`src/rtl/div_arb_pkg.sv`:
```
`default_nettype none
// ============================================================================
//  Module      : div_arb_pkg
//  Description : Shared definitions for the divider arbiter: FSM state
//                encoding, default operand width and requester count, and
//                the default watchdog limit for the divider handshake.
//  Revision    : 1.0 - initial release
// ============================================================================
package div_arb_pkg;

    localparam int c_DEFAULT_WIDTH = 16;
    localparam int c_DEFAULT_NREQ  = 4;

    // Arbiter FSM encoding, 2 bits wide.
    typedef enum logic [1:0] {
        ST_IDLE   = 2'd0,
        ST_LAUNCH = 2'd1,
        ST_WAIT   = 2'd2,
        ST_DONE   = 2'd3
    } arb_state_t;

    // Longest wait for the divider's ready pulse: a radix-2 divider needs
    // about two cycles per bit, plus some slack.
    function automatic int timeout_cycles(input int width);
        return 2 * width + 8;
    endfunction

endpackage
`default_nettype wire

```
`src/rtl/rr_pick.sv`:
```
`default_nettype none
// ============================================================================
//  Module      : rr_pick
//  Description : Combinational round-robin selector. Searches req starting
//                at ptr and wrapping at NREQ; reports the first set bit.
//  Ports       : req   - request vector
//                ptr   - index with highest priority this round
//                valid - at least one request is set
//                index - winning requester index
//  Revision    : 1.0 - initial release
// ============================================================================
module rr_pick #(
    parameter int NREQ = 4,
    parameter int IW   = $clog2(NREQ)
) (
    input  logic [NREQ-1:0] req,
    input  logic [IW-1:0]   ptr,
    output logic            valid,
    output logic [IW-1:0]   index
);

    // Walk the candidates from the farthest to the nearest position after
    // ptr so the last hit written is the one closest to ptr.
    always_comb begin
        int          w_pos;
        logic [IW-1:0] w_idx;
        valid = 1'b0;
        index = '0;
        w_pos = 0;
        w_idx = '0;
        for (int k = NREQ - 1; k >= 0; k--) begin
            w_pos = int'(ptr) + k;
            if (w_pos >= NREQ) begin
                w_pos = w_pos - NREQ;
            end
            w_idx = IW'(w_pos);
            if (req[w_idx]) begin
                valid = 1'b1;
                index = w_idx;
            end
        end
    end

endmodule
`default_nettype wire

```
`src/rtl/div_arbiter.sv`:
```
`default_nettype none
// ============================================================================
//  Module      : div_arbiter
//  Description : Round-robin arbiter sharing one divider among NREQ
//                requesters. One transaction in flight, non-preemptive.
//                Zero divisors are answered locally; a watchdog bounds the
//                wait for the divider's ready pulse.
//  Ports       : clk, reset            - clock, async active-high reset
//                req/req_*             - per-requester request and operands
//                div_*  (out)          - launch and operands to the divider
//                div_*  (in)           - divider results and ready pulse
//                done                  - one-hot completion pulse
//                quotient_out,
//                remainder_out         - result, held until the next done
//                div0, timeout_err     - status of the current done pulse
//                busy, grant_id        - activity and served requester
//  Revision    : 1.0 - initial release
// ============================================================================
module div_arbiter
    import div_arb_pkg::*;
#(
    parameter int WIDTH   = c_DEFAULT_WIDTH,
    parameter int NREQ    = c_DEFAULT_NREQ,
    parameter int TIMEOUT = timeout_cycles(WIDTH)
) (
    input  logic                    clk,
    input  logic                    reset,
    input  logic [NREQ-1:0]         req,
    input  logic [NREQ*WIDTH-1:0]   req_dividend,
    input  logic [NREQ*WIDTH-1:0]   req_divisor,
    input  logic [NREQ-1:0]         req_sign,
    output logic                    div_start,
    output logic                    div_sign,
    output logic [WIDTH-1:0]        div_dividend,
    output logic [WIDTH-1:0]        div_divisor,
    input  logic [WIDTH-1:0]        div_quotient,
    input  logic [WIDTH-1:0]        div_fractional,
    input  logic                    div_ready,
    output logic [NREQ-1:0]         done,
    output logic [WIDTH-1:0]        quotient_out,
    output logic [WIDTH-1:0]        remainder_out,
    output logic                    div0,
    output logic                    timeout_err,
    output logic                    busy,
    output logic [$clog2(NREQ)-1:0] grant_id
);

    localparam int c_IW = $clog2(NREQ);
    localparam int c_CW = $clog2(TIMEOUT + 1);

    arb_state_t         r_state;
    logic [c_IW-1:0]    r_ptr;
    logic [c_IW-1:0]    r_grant;
    logic [WIDTH-1:0]   r_dividend;
    logic [WIDTH-1:0]   r_divisor;
    logic               r_sign;
    logic               r_div_start;
    logic [NREQ-1:0]    r_done;
    logic [WIDTH-1:0]   r_quot;
    logic [WIDTH-1:0]   r_rem;
    logic               r_div0;
    logic               r_tout;
    logic [c_CW-1:0]    r_wdog;

    logic               w_pick_valid;
    logic [c_IW-1:0]    w_pick_idx;
    logic [WIDTH-1:0]   w_pick_dividend;
    logic [WIDTH-1:0]   w_pick_divisor;

    rr_pick #(
        .NREQ (NREQ),
        .IW   (c_IW)
    ) u_rr_pick (
        .req   (req),
        .ptr   (r_ptr),
        .valid (w_pick_valid),
        .index (w_pick_idx)
    );

    assign w_pick_dividend = req_dividend[int'(w_pick_idx) * WIDTH +: WIDTH];
    assign w_pick_divisor  = req_divisor[int'(w_pick_idx) * WIDTH +: WIDTH];

    always_ff @(posedge clk or posedge reset) begin
        if (reset) begin
            r_state     <= ST_IDLE;
            r_ptr       <= '0;
            r_grant     <= '0;
            r_dividend  <= '0;
            r_divisor   <= '0;
            r_sign      <= 1'b0;
            r_div_start <= 1'b0;
            r_done      <= '0;
            r_quot      <= '0;
            r_rem       <= '0;
            r_div0      <= 1'b0;
            r_tout      <= 1'b0;
            r_wdog      <= '0;
        end else begin
            // Pulsed outputs default low; the branches below raise them
            // for exactly one cycle.
            r_div_start <= 1'b0;
            r_done      <= '0;
            case (r_state)
                ST_IDLE: begin
                    if (w_pick_valid) begin
                        r_grant     <= w_pick_idx;
                        r_dividend  <= w_pick_dividend;
                        r_divisor   <= w_pick_divisor;
                        r_sign      <= req_sign[w_pick_idx];
                        // div_start is registered, so it is decided here
                        // to be high during the LAUNCH cycle itself.
                        r_div_start <= (w_pick_divisor != '0);
                        r_state     <= ST_LAUNCH;
                    end
                end
                ST_LAUNCH: begin
                    if (r_divisor == '0) begin
                        r_quot  <= '1;
                        r_rem   <= r_dividend;
                        r_div0  <= 1'b1;
                        r_done  <= {{(NREQ-1){1'b0}}, 1'b1} << r_grant;
                        r_state <= ST_DONE;
                    end else begin
                        r_wdog  <= '0;
                        r_state <= ST_WAIT;
                    end
                end
                ST_WAIT: begin
                    // A ready on the final watchdog cycle still wins.
                    if (div_ready) begin
                        r_quot  <= div_quotient;
                        r_rem   <= div_fractional;
                        r_done  <= {{(NREQ-1){1'b0}}, 1'b1} << r_grant;
                        r_state <= ST_DONE;
                    end else if (r_wdog == c_CW'(TIMEOUT - 1)) begin
                        r_quot  <= '0;
                        r_rem   <= '0;
                        r_tout  <= 1'b1;
                        r_done  <= {{(NREQ-1){1'b0}}, 1'b1} << r_grant;
                        r_state <= ST_DONE;
                    end else begin
                        r_wdog <= r_wdog + c_CW'(1);
                    end
                end
                ST_DONE: begin
                    // Status flags describe only the pulse just delivered.
                    r_div0 <= 1'b0;
                    r_tout <= 1'b0;
                    if (r_grant == c_IW'(NREQ - 1)) begin
                        r_ptr <= '0;
                    end else begin
                        r_ptr <= r_grant + c_IW'(1);
                    end
                    r_state <= ST_IDLE;
                end
                default: begin
                    r_state <= ST_IDLE;
                end
            endcase
        end
    end

    assign div_start     = r_div_start;
    assign div_sign      = r_sign;
    assign div_dividend  = r_dividend;
    assign div_divisor   = r_divisor;
    assign done          = r_done;
    assign quotient_out  = r_quot;
    assign remainder_out = r_rem;
    assign div0          = r_div0;
    assign timeout_err   = r_tout;
    assign busy          = (r_state != ST_IDLE);
    assign grant_id      = r_grant;

endmodule
`default_nettype wire
```
`config.mk`:
```
export PLATFORM = asap7
export DESIGN_NAME = div_arbiter
export DESIGN_NICKNAME = d
export VERILOG_FILES = /design/src/rtl/div_arb_pkg.sv /design/src/rtl/rr_pick.sv /design/src/rtl/div_arbiter.sv
export SDC_FILE = /design/constraint.sdc
export NUM_CORES = 1
export LEC_CHECK = 0
export CORE_ASPECT_RATIO = 0.9
export CORE_MARGIN = 1
export CORE_UTILIZATION = 45
export CORNER = BC
export DETAILED_ROUTE_END_ITERATION = 16
export DONT_BUFFER_PORTS = 1
export PLACE_DENSITY = 0.76
export SYNTH_ARGS = -nofsm -noshare
export SYNTH_HDL_FRONTEND = slang
export SYNTH_SLANG_ARGS = --single-unit
```
`constraint.sdc`:
```
# times in ps, capacitances in fF
create_clock -name clk -period 260 [get_ports clk]
set_clock_uncertainty 15 [all_clocks]
set_input_delay 78 -clock clk [delete_from_list [all_inputs] [get_ports clk]]
set_output_delay 78 -clock clk [all_outputs]
set_load 2 [all_outputs]
```
Yosys cells after proc, flatten, opt, wreduce, memory -nomap -nowiden
Index checks and enable logic that the tools add are counted.
{"block": "word_totals", "in_bits": 171, "output_inout_bits": 75, "register_bits": 84, "wordCells": 109}
{"block": "classes", "addsub": 9, "muxes": 50, "eq_ne": 12, "n_reduce_logical": 13, "shifts": 3, "magnitude_cmp": 9}
{"operator": "$shiftx 64x7->16", "n": 2}
{"operator": "$mux 16", "n": 5}
{"operator": "$pmux 16 s2", "n": 2}
{"operator": "$mux 2", "n": 12}
{"operator": "$mux 6", "n": 3}
{"operator": "$logic_not 16->1", "n": 1}
{"operator": "$reduce_bool 16->1", "n": 1}
{"operator": "$lt 2x3->1 const B", "n": 5}
{"operator": "$mux 1", "n": 15}
{"operator": "$mux 4", "n": 3}
{"operator": "$pmux 6 s2", "n": 1}
{"operator": "$bmux 1 s2", "n": 5}
{"operator": "$ne 2x2->1 const B", "n": 5}
{"operator": "$ge 3x3->1 const B", "n": 3}
{"operator": "$pmux 2 s4", "n": 1}
{"operator": "$pmux 4 s2", "n": 1}
{"operator": "$reduce_bool 2->1", "n": 4}
{"operator": "$sub 2x1->2 const B", "n": 4}
{"operator": "$add 2x2->3 const B", "n": 2}
{"operator": "$add 6x1->6 const B", "n": 1}
{"operator": "$eq 2x2->1 const B", "n": 3}
{"operator": "$eq 6x6->1 const B", "n": 1}
{"operator": "$reduce_and 2->1", "n": 3}
{"operator": "$reduce_and 3->1", "n": 2}
{"operator": "other kinds (10)", "n": 11}

Longest topological paths before layout
Gate-level depths: netlist of run 1.
{"block": "logic_depth", "ltp_word": 13, "ltp_mapped": 9, "ltp_nobuf": 7}

Modules after synthesis
A second synthesis of run 1 with hierarchy kept.
{"block": "hier_totals", "hier_cells": 597, "hier_area_um2": 76.224}
{"module": "div_arbiter", "area_per_inst_um2": 74.825, "seq_area_each_um2": 31.843, "cells_each": 582, "n_inst": 1}
{"module": "rr_pick", "area_per_inst_um2": 1.400, "seq_area_each_um2": 0.000, "cells_each": 15, "n_inst": 1}

Worst setup path after synthesis of run 1
OpenSTA, ideal clock, no wires.
{"block": "synth_path", "path_kind": "input to register", "start": "input port req[0]", "end": "register r_div_start (netlist: div_start)", "cell_stages": 9, "setup_ps": 5.6, "n_path_buf": 2, "arrival_ps": 255.9, "path_slack_ps": -16.5, "required_time_ps": 239.4, "cell_sequence": "AND3x1 -> AO221x1 -> OR3x1 -> BUFx6f -> BUFx6f -> AO211x2 -> AO22x1 -> OR5x1 -> OA31x2"}
{"block": "synth_via", "elab_chain_cells": 10, "elab_cells_between_ends": 20, "cone_classes": "shift: 1; mux: 18; reduce/logical: 1"}
{"item": "start, declared", "line_no": "div_arbiter.sv:28", "rtl": "input logic [NREQ-1:0] req,"}
{"item": "$bmux 1 s2", "line_no": "rr_pick.sv:37", "rtl": "if (req[w_idx]) begin"}
{"item": "$mux 1 (not written as such)", "line_no": "rr_pick.sv:37"}
{"item": "$mux 2 (4 in a row)", "line_no": "rr_pick.sv:37"}
{"item": "$shiftx 64x7->16", "line_no": "div_arbiter.sv:81", "rtl": "assign w_pick_divisor = req_divisor[int'(w_pick_idx) * WIDTH +: WIDTH];"}
{"item": "$reduce_bool 16->1", "line_no": "div_arbiter.sv:112", "rtl": "r_div_start <= (w_pick_divisor != '0);"}
{"item": "$mux 1 *", "line_no": "div_arbiter.sv:105", "rtl": "if (w_pick_valid) begin"}
{"item": "$mux 1 *", "line_no": "div_arbiter.sv:103", "rtl": "case (r_state)"}
{"item": "end signal, assigned", "line_no": "div_arbiter.sv:112"}
{"item": "end, declared", "line_no": "div_arbiter.sv:57", "rtl": "logic r_div_start;"}
Every way passes the cells marked *; elsewhere a longest branch is shown, timed or not. The select of a mux whose other input is x is not followed.
A chain may end at the register's enable or synchronous reset.

Worst setup path after layout of run 1
{"block": "layout_path", "start": "register r_ptr[0]", "end": "register r_div_start (netlist: div_start)"}
{"block": "layout_via", "elab_chain_cells": 13, "elab_cells_between_ends": 35, "cone_classes": "add/sub: 7; order compare: 4; shift: 1; mux: 22; reduce/logical: 1"}
{"item": "start, declared", "line_no": "div_arbiter.sv:52", "rtl": "logic [c_IW-1:0] r_ptr;"}
{"item": "start signal, assigned", "line_no": "div_arbiter.sv:152", "rtl": "r_ptr <= r_grant + c_IW'(1);"}
{"item": "$add 2x2->3", "line_no": "rr_pick.sv:32", "rtl": "w_pos = int'(ptr) + k;"}
{"item": "$ge 3x3->1 / $sub 2x1->2 (equally long branches)", "line_no": "rr_pick.sv:33, rr_pick.sv:34"}
{"item": "$mux 2", "line_no": "rr_pick.sv:33", "rtl": "if (w_pos >= NREQ) begin"}
{"item": "$bmux 1 s2", "line_no": "rr_pick.sv:37"}
{"item": "$mux 1 (not written as such)", "line_no": "rr_pick.sv:37"}
{"item": "$mux 2 (4 in a row)", "line_no": "rr_pick.sv:37"}
{"item": "$shiftx 64x7->16", "line_no": "div_arbiter.sv:81"}
{"item": "$reduce_bool 16->1", "line_no": "div_arbiter.sv:112"}
{"item": "$mux 1 *", "line_no": "div_arbiter.sv:105"}
{"item": "$mux 1 *", "line_no": "div_arbiter.sv:103"}
Marks and branches as above.

==> results.toml, run 1 <==
[global_routing]
grt_pass1_wl_um = 3078
gr-usage-all-layers = 0.09926
grt_max_degree = 35
grt_pass1_vias = 5721
grt-ovfl-total = 0

[placement]
port_buffers = 0
place.gp.congestion = 0.6043
place_inst = 806
dpl-instance-area_um2 = 90.03
place_hpwl_um = 1671

[synthesis]
synth_area_um2 = 82.86
ys_ff_latch = 84
synth_cell_types = 30
synth_cells = 635
ys.flop_type = "DFFASRHQNx1"
ys_async_sr_fraction = 1.000
syn_area_per_cell_um2 = 0.1305
yosysSeqAreaShare = 0.3843
yosysWarnings = 1

[setup_path]
critPathLaunchType = "flip-flop"
required_ps = 289
critPathBufInv = 1
cp_slowest_cell = "DFFASRHQNx1"
slowest_delay_ps = 58
cp-end-kind = "flip-flop"
cp.arrival_ps = 291
crit_chain = "AND3x1 > AO221x1 > OR3x1 > BUFx6f > AO211x2 > AO22x1 > OR5x1 > OA31x2"
path_class = "flip-flop to flip-flop"
crit_family = "compound AO/OA/AOI/OAI gates"
path_max_fanout = 12

[die]
die_width_um = 16.30
core_area_um2 = 180.9
ios = 246
initial_utilization = 0.4580
die_h_um = 14.87
row_count = 47
dieArea_um2 = 242.5

[detailed_routing]
routed_wl_um = 2047
drtPass1Iterations = 6
m2_length_um = 684
vias_per_cell = 7.603
dr_wl_m3_um = 907
wl_per_cell_um = 2.478
vias = 6280
drt-initial-drc-count = 190
drc_errors = 0
ant_nets = 0
m4_length_um = 313

[worst_hold_path]
hp-class = "primary input to flip-flop"

[power_and_ir_drop]
p_per_area_nw_per_um2 = 33130
leakage_nw = 47.33
peakVddDrop_v = 0.007284

[layout]
antenna_cells = 0
fillCellCount = 951
final_cell_area_um2 = 92.35
layout-drive-gt1-share = 0.3156
syn_to_final_growth_pct = 11.46
instances_no_fill = 826
regArea_um2 = 31.84
nets = 898
multi_input_area_um2 = 43.14

[cts]
hold_buffers = 0
htreeDepth = 3
clock_latency_ps = 48
ctsLongestPathBuffers = 2
cts_tree = "done"
cts_made_buffers = 9
cts.sinks = 84
clk_pin_slew_worst_paths_ps = 18
root_buffer = "BUFx4"

[timing]
max_freq_mhz = 3812
hold_violations = 0
finalSetupViolCount = 3
max_slew_margin = 0.5965
setup_ws_ps = -2.302
finalHoldWorstSlack_ps = 16.37
period_needed_ps = 262.3
post-route-period-util = 1.009
worst_slew_pin_slew_ps = 129.1
rsz0062_at_grt = "yes"
final.setup.tns_ps = -4.347
slew_violations = 0

[run_status]
status = "complete, but fails checks"
violations = "negative setup slack"

[job]
maxCapViolCount = 0
==> worst reg2reg max path, stage by stage (launching register included) <==
cell and delay [ps]:
DFFASRHQNx1 58, AND3x1 20, AO221x1 27, OR3x1 27, BUFx6f 19, AO211x2 23
AO22x1 19, OR5x1 34, OA31x2 18
==> sequential cells by signal, indices dropped and copies added, names as in the netlist <==
signal	flops
timeout_err	1
quotient_out	16
div_sign	1
r_state	2
div_start	1
div_divisor	16
remainder_out	16
r_wdog	6
r_ptr	2
div0	1
div_dividend	16
grant_id	2
done	4
==> metrics by stage <==
stage	total power, mW	setup WS (ps)	util
floorplan	2.531	-13.15	-
global placement	2.739	-11.66	0.4977
detailed placement	2.770	-14.52	0.4977
CTS	3.056	0.3846	0.5075
global route	3.178	-4.596	0.5105
finish	3.059	-2.302	0.5105
==> Yosys cell counts (11+ instances only) <==
cell type,n,area share
DFFASRHQNx1,84,0.38
AO211x2,12,0.034
NAND2x1,21,0.022
AND2x2,55,0.058
BUFx2,45,0.040
AND3x1,62,0.065
AO221x1,12,0.021
OA31x2,11,0.029
OR2x2,18,0.019
AOI22x1,17,0.030
AO21x1,80,0.084
OA211x2,30,0.042
OA21x2,35,0.043
OR3x1,22,0.023
INVx1,92,0.049
==> metal layers <==
metal / vias up / part of all wire / global-route usage
M7: - / 0 / 0
M6: 0 / 0 / 0
M5: 0 / 0.069 / 0.04547
M4: 138 / 0.15 / 0.04776
M3: 588 / 0.44 / 0.1813
M2: 3263 / 0.33 / 0.2169
M1: 2291 / - / -
==> kinds of logic (layout without fill, tap and decap cells) <==
| kind of cell | count (synthesis) | count (layout) | share of synthesized area |
|---|---|---|---|
| and+or+nand+nor | 197 | 197 | 0.2124 |
| buffers and inverters | 142 | 156 | 0.09625 |
| other | 1 | 84 | 0.0005279 |
| AOI/OAI and AO/OA | 210 | 210 | 0.3046 |
| xor gates and xnor gates | 1 | 1 | 0.001936 |
| DFF | 84 | 84 | 0.3843 |
==> layout by cell type (no fill, tap or decap), drive strengths merged, types with 3 or more instances in the layout <==
cell type	count
DFFASRHQN	84
BUF	63
NOR2	4
OA21	35
OR2	18
AO211	12
AO21	80
AO221	12
TIEHI	84
AOI21	6
AND3	62
AND4	6
NAND2	21
OR3	22
OA211	30
AO22	3
OA31	11
INV	93
OR4	5
AND2	55
AOI22	17
==> path summary, 6_finish.rpt <==
kind / start / endpoint / slack, ps / cells after the start
worst max-delay path: r_ptr[0] / div_start / -2 / 8
worst min-delay path: div_quotient[1] / quotient_out[1] / 16 / 2
worst max register to register: r_ptr[0] / div_start / -2 / 8
worst min register to register: quotient_out[3] / quotient_out[3] / 24 / 1
max in group asynchronous: reset / div_dividend[9] / 138 / 2
min in group asynchronous: reset / r_wdog[4] / 26 / 1
==> what timing repair did <==
| item | in CTS | in global routing |
|---|---|---|
| gates cloned | 1 | 1 |
| pin swaps | 0 | 3 |
| resized for setup | 3 | 7 |
| setup buffers | 0 | 2 |
| setup endpoints to repair | 5 | 27 |
==> power breakdown <==
part           total, mW  internal, mW  switching (mW)
logic               1.85         0.881           0.968
clock network      0.281         0.127           0.154
registers          0.929         0.803           0.126
==> layout make-up <==
class                      count  area share
multi-input combinational    408      0.4672
clock inverter                 1   0.0009473
tap                           94     0.02968
inverter                      92     0.04373
clock buffer                  15     0.01579
sequential                    84      0.3448
timing repair buffer          48     0.05810
tie                           84     0.03979
Note: power is estimated with default switching activity, not from simulation.
==> run 2: changes to the inputs <==
REMOVE_ABC_BUFFERS = 1   (was default)
SETUP_SLACK_MARGIN = 40.0   (was default)
==> run 2 against run 1 <==
Net effect: the flow still finishes with violations (negative setup slack); worst hold slack got worse by 1.0 ps; critical path depth unchanged; critical path type unchanged; register-to-register slack about the same; sequential share of layout area decreased by 0.93 points; global-route usage increased by 0.52 points; non-clock buffer count increased by 22; power increased by 5.1%; fmax decreased by 0.16%.
==> results.toml, run 2 (synthesis results as in run 1) <==
[cts]
hold_buffers = 0
cts_made_buffers = 9
cts_tree = "done"
clock_latency_ps = 48
cts.sinks = 84
root_buffer = "BUFx4"
ctsLongestPathBuffers = 2
htreeDepth = 3
clk_pin_slew_worst_paths_ps = 20

[timing]
max_freq_mhz = 3806
slew_violations = 0
hold_violations = 0
setup_ws_ps = -2.735
max_slew_margin = 0.6395
finalHoldWorstSlack_ps = 15.32
period_needed_ps = 262.7
finalSetupViolCount = 4
rsz0062_at_grt = "yes"
post-route-period-util = 1.011
worst_slew_pin_slew_ps = 115.4

[setup_path]
cp-end-kind = "flip-flop"
crit_chain = "AND3x1 > AO221x1 > OR3x2 > BUFx6f > AO211x2 > AO22x1 > OR5x1 > OA31x2"
required_ps = 289
slowest_delay_ps = 55
path_max_fanout = 12
cp_slowest_cell = "DFFASRHQNx1"
critPathLaunchType = "flip-flop"
r2r_cells = 8
path_class = "flip-flop to flip-flop"
cp.arrival_ps = 291

[power_and_ir_drop]
peakVddDrop_v = 0.007095
p_switching_mw = 1.304
comb_power_share = 0.619
power_mw = 3.214
power.internal_mw = 1.910
p_per_area_nw_per_um2 = 33870
seqPwrFrac = 0.285
switching_share = 0.4058
leakage_nw = 50.02
p_clk_frac = 0.096

[layout]
final_cell_area_um2 = 94.90
multi_input_area_um2 = 43.23
final_common_cell = "INVx1"
nets = 920
regArea_um2 = 31.84
fillCellCount = 912
layout-drive-gt1-share = 0.3422
final_cell_mix = "89 x INVx1, 84 x DFFASRHQNx1, 84 x TIEHIx1, 78 x AO21x1, 62 x AND3x1"
antenna_cells = 0
syn_to_final_growth_pct = 14.53
instances_no_fill = 848

[die]
die_h_um = 14.87
initial_utilization = 0.4580
dieArea_um2 = 242.5
core_area_um2 = 180.9
die_width_um = 16.30
row_count = 47
ios = 246

[worst_hold_path]
hp-class = "primary input to flip-flop"
whs_path_depth = 2

[placement]
place.gp.congestion = 0.5857
port_buffers = 0
place_inst = 803
dpl-instance-area_um2 = 89.46
place_hpwl_um = 1670

[detailed_routing]
vias_per_cell = 7.756
vias = 6577
routed_wl_um = 2154
drt-initial-drc-count = 177
drtPass1Iterations = 6
dr_wl_m3_um = 969
m4_length_um = 364
m2_length_um = 692
drc_errors = 0
wl_per_cell_um = 2.540
ant_nets = 0

[global_routing]
grt_pass1_wl_um = 3224
grt_max_degree = 35
grt_pass1_vias = 6025
grt-ovfl-total = 0
gr-usage-all-layers = 0.1044

[run_status]
violations = "negative setup slack"
status = "complete, but fails checks"

[job]
maxCapViolCount = 0
[run 2: changes by cell type in the layout (fill, tap and decap cells not counted), sizes merged]
cell | before | now
INV | 93 | 95
BUF | 63 | 83
[run 2: power groups by stage]
stage | clock (mW) | sequential, mW | combinational [mW]
6_report | 0.307 | 0.916 | 1.99
4_1_cts | 0.311 | 0.917 | 1.95
2_1_floorplan | 0 | 0.963 | 1.47
3_5_place_dp | 0 | 0.942 | 1.81
5_1_grt | 0.327 | 0.927 | 2.07
3_3_place_gp | 0 | 0.936 | 1.78
[run 2: area by class of cell]
type / count / share of cell area
Multi-Input combinational cell: 408 / 0.4555
Sequential cell: 84 / 0.3355
Timing Repair Buffer: 70 / 0.08035
Inverter: 92 / 0.04302
Tie cell: 84 / 0.03872
Tap cell: 94 / 0.02888
Clock buffer: 13 / 0.01552
Clock inverter: 3 / 0.002458
[run 2: worst paths after layout]
path | from | to | slack [ps]
worst max register to register | r_ptr[0] | div_start | -3
min in group asynchronous | reset | quotient_out[0] | 19
worst min register to register | quotient_out[5] | quotient_out[5] | 24
max in group asynchronous | reset | remainder_out[9] | 138
worst min-delay path | div_quotient[13] | quotient_out[13] | 15
worst max-delay path | r_ptr[0] | div_start | -3
[run 2: critical path, delay by kind of cell (launching register included)]
kind | cells | cell delay (ps)
AO/OA/AOI/OAI | 4 | 80
buffers and inverters | 1 | 19
flip-flops | 1 | 55
AND/OR/NAND/NOR | 3 | 83
[run 2: layer usage]
metal / up-vias / part of all wire / track usage
M4: 141 / 0.17 / 0.05884
M6: 0 / 0 / 0
M1: 2335 / - / -
M5: 2 / 0.059 / 0.04149
M7: - / 0 / 0
M3: 614 / 0.45 / 0.1966
M2: 3485 / 0.32 / 0.2185
[run 2: timing repair]
item,CTS,global route
gates cloned,10,2
gates resized for setup,32,13
pin swaps,17,5
setup buffers,13,4
endpoints found under the setup margin,80,79
[run 2: metrics by stage]
step | setup slack, ps | TNS [ps] | utilization
5_1_grt | -7.219 | -46.79 | 0.5246
2_1_floorplan | -173.8 | -8099 | -
6_report | -2.735 | -4.588 | 0.5246
3_3_place_gp | -11.68 | -102.5 | 0.4945
4_1_cts | 0.5257 | 0 | 0.5191
3_5_place_dp | -15.52 | -179.6 | 0.4945
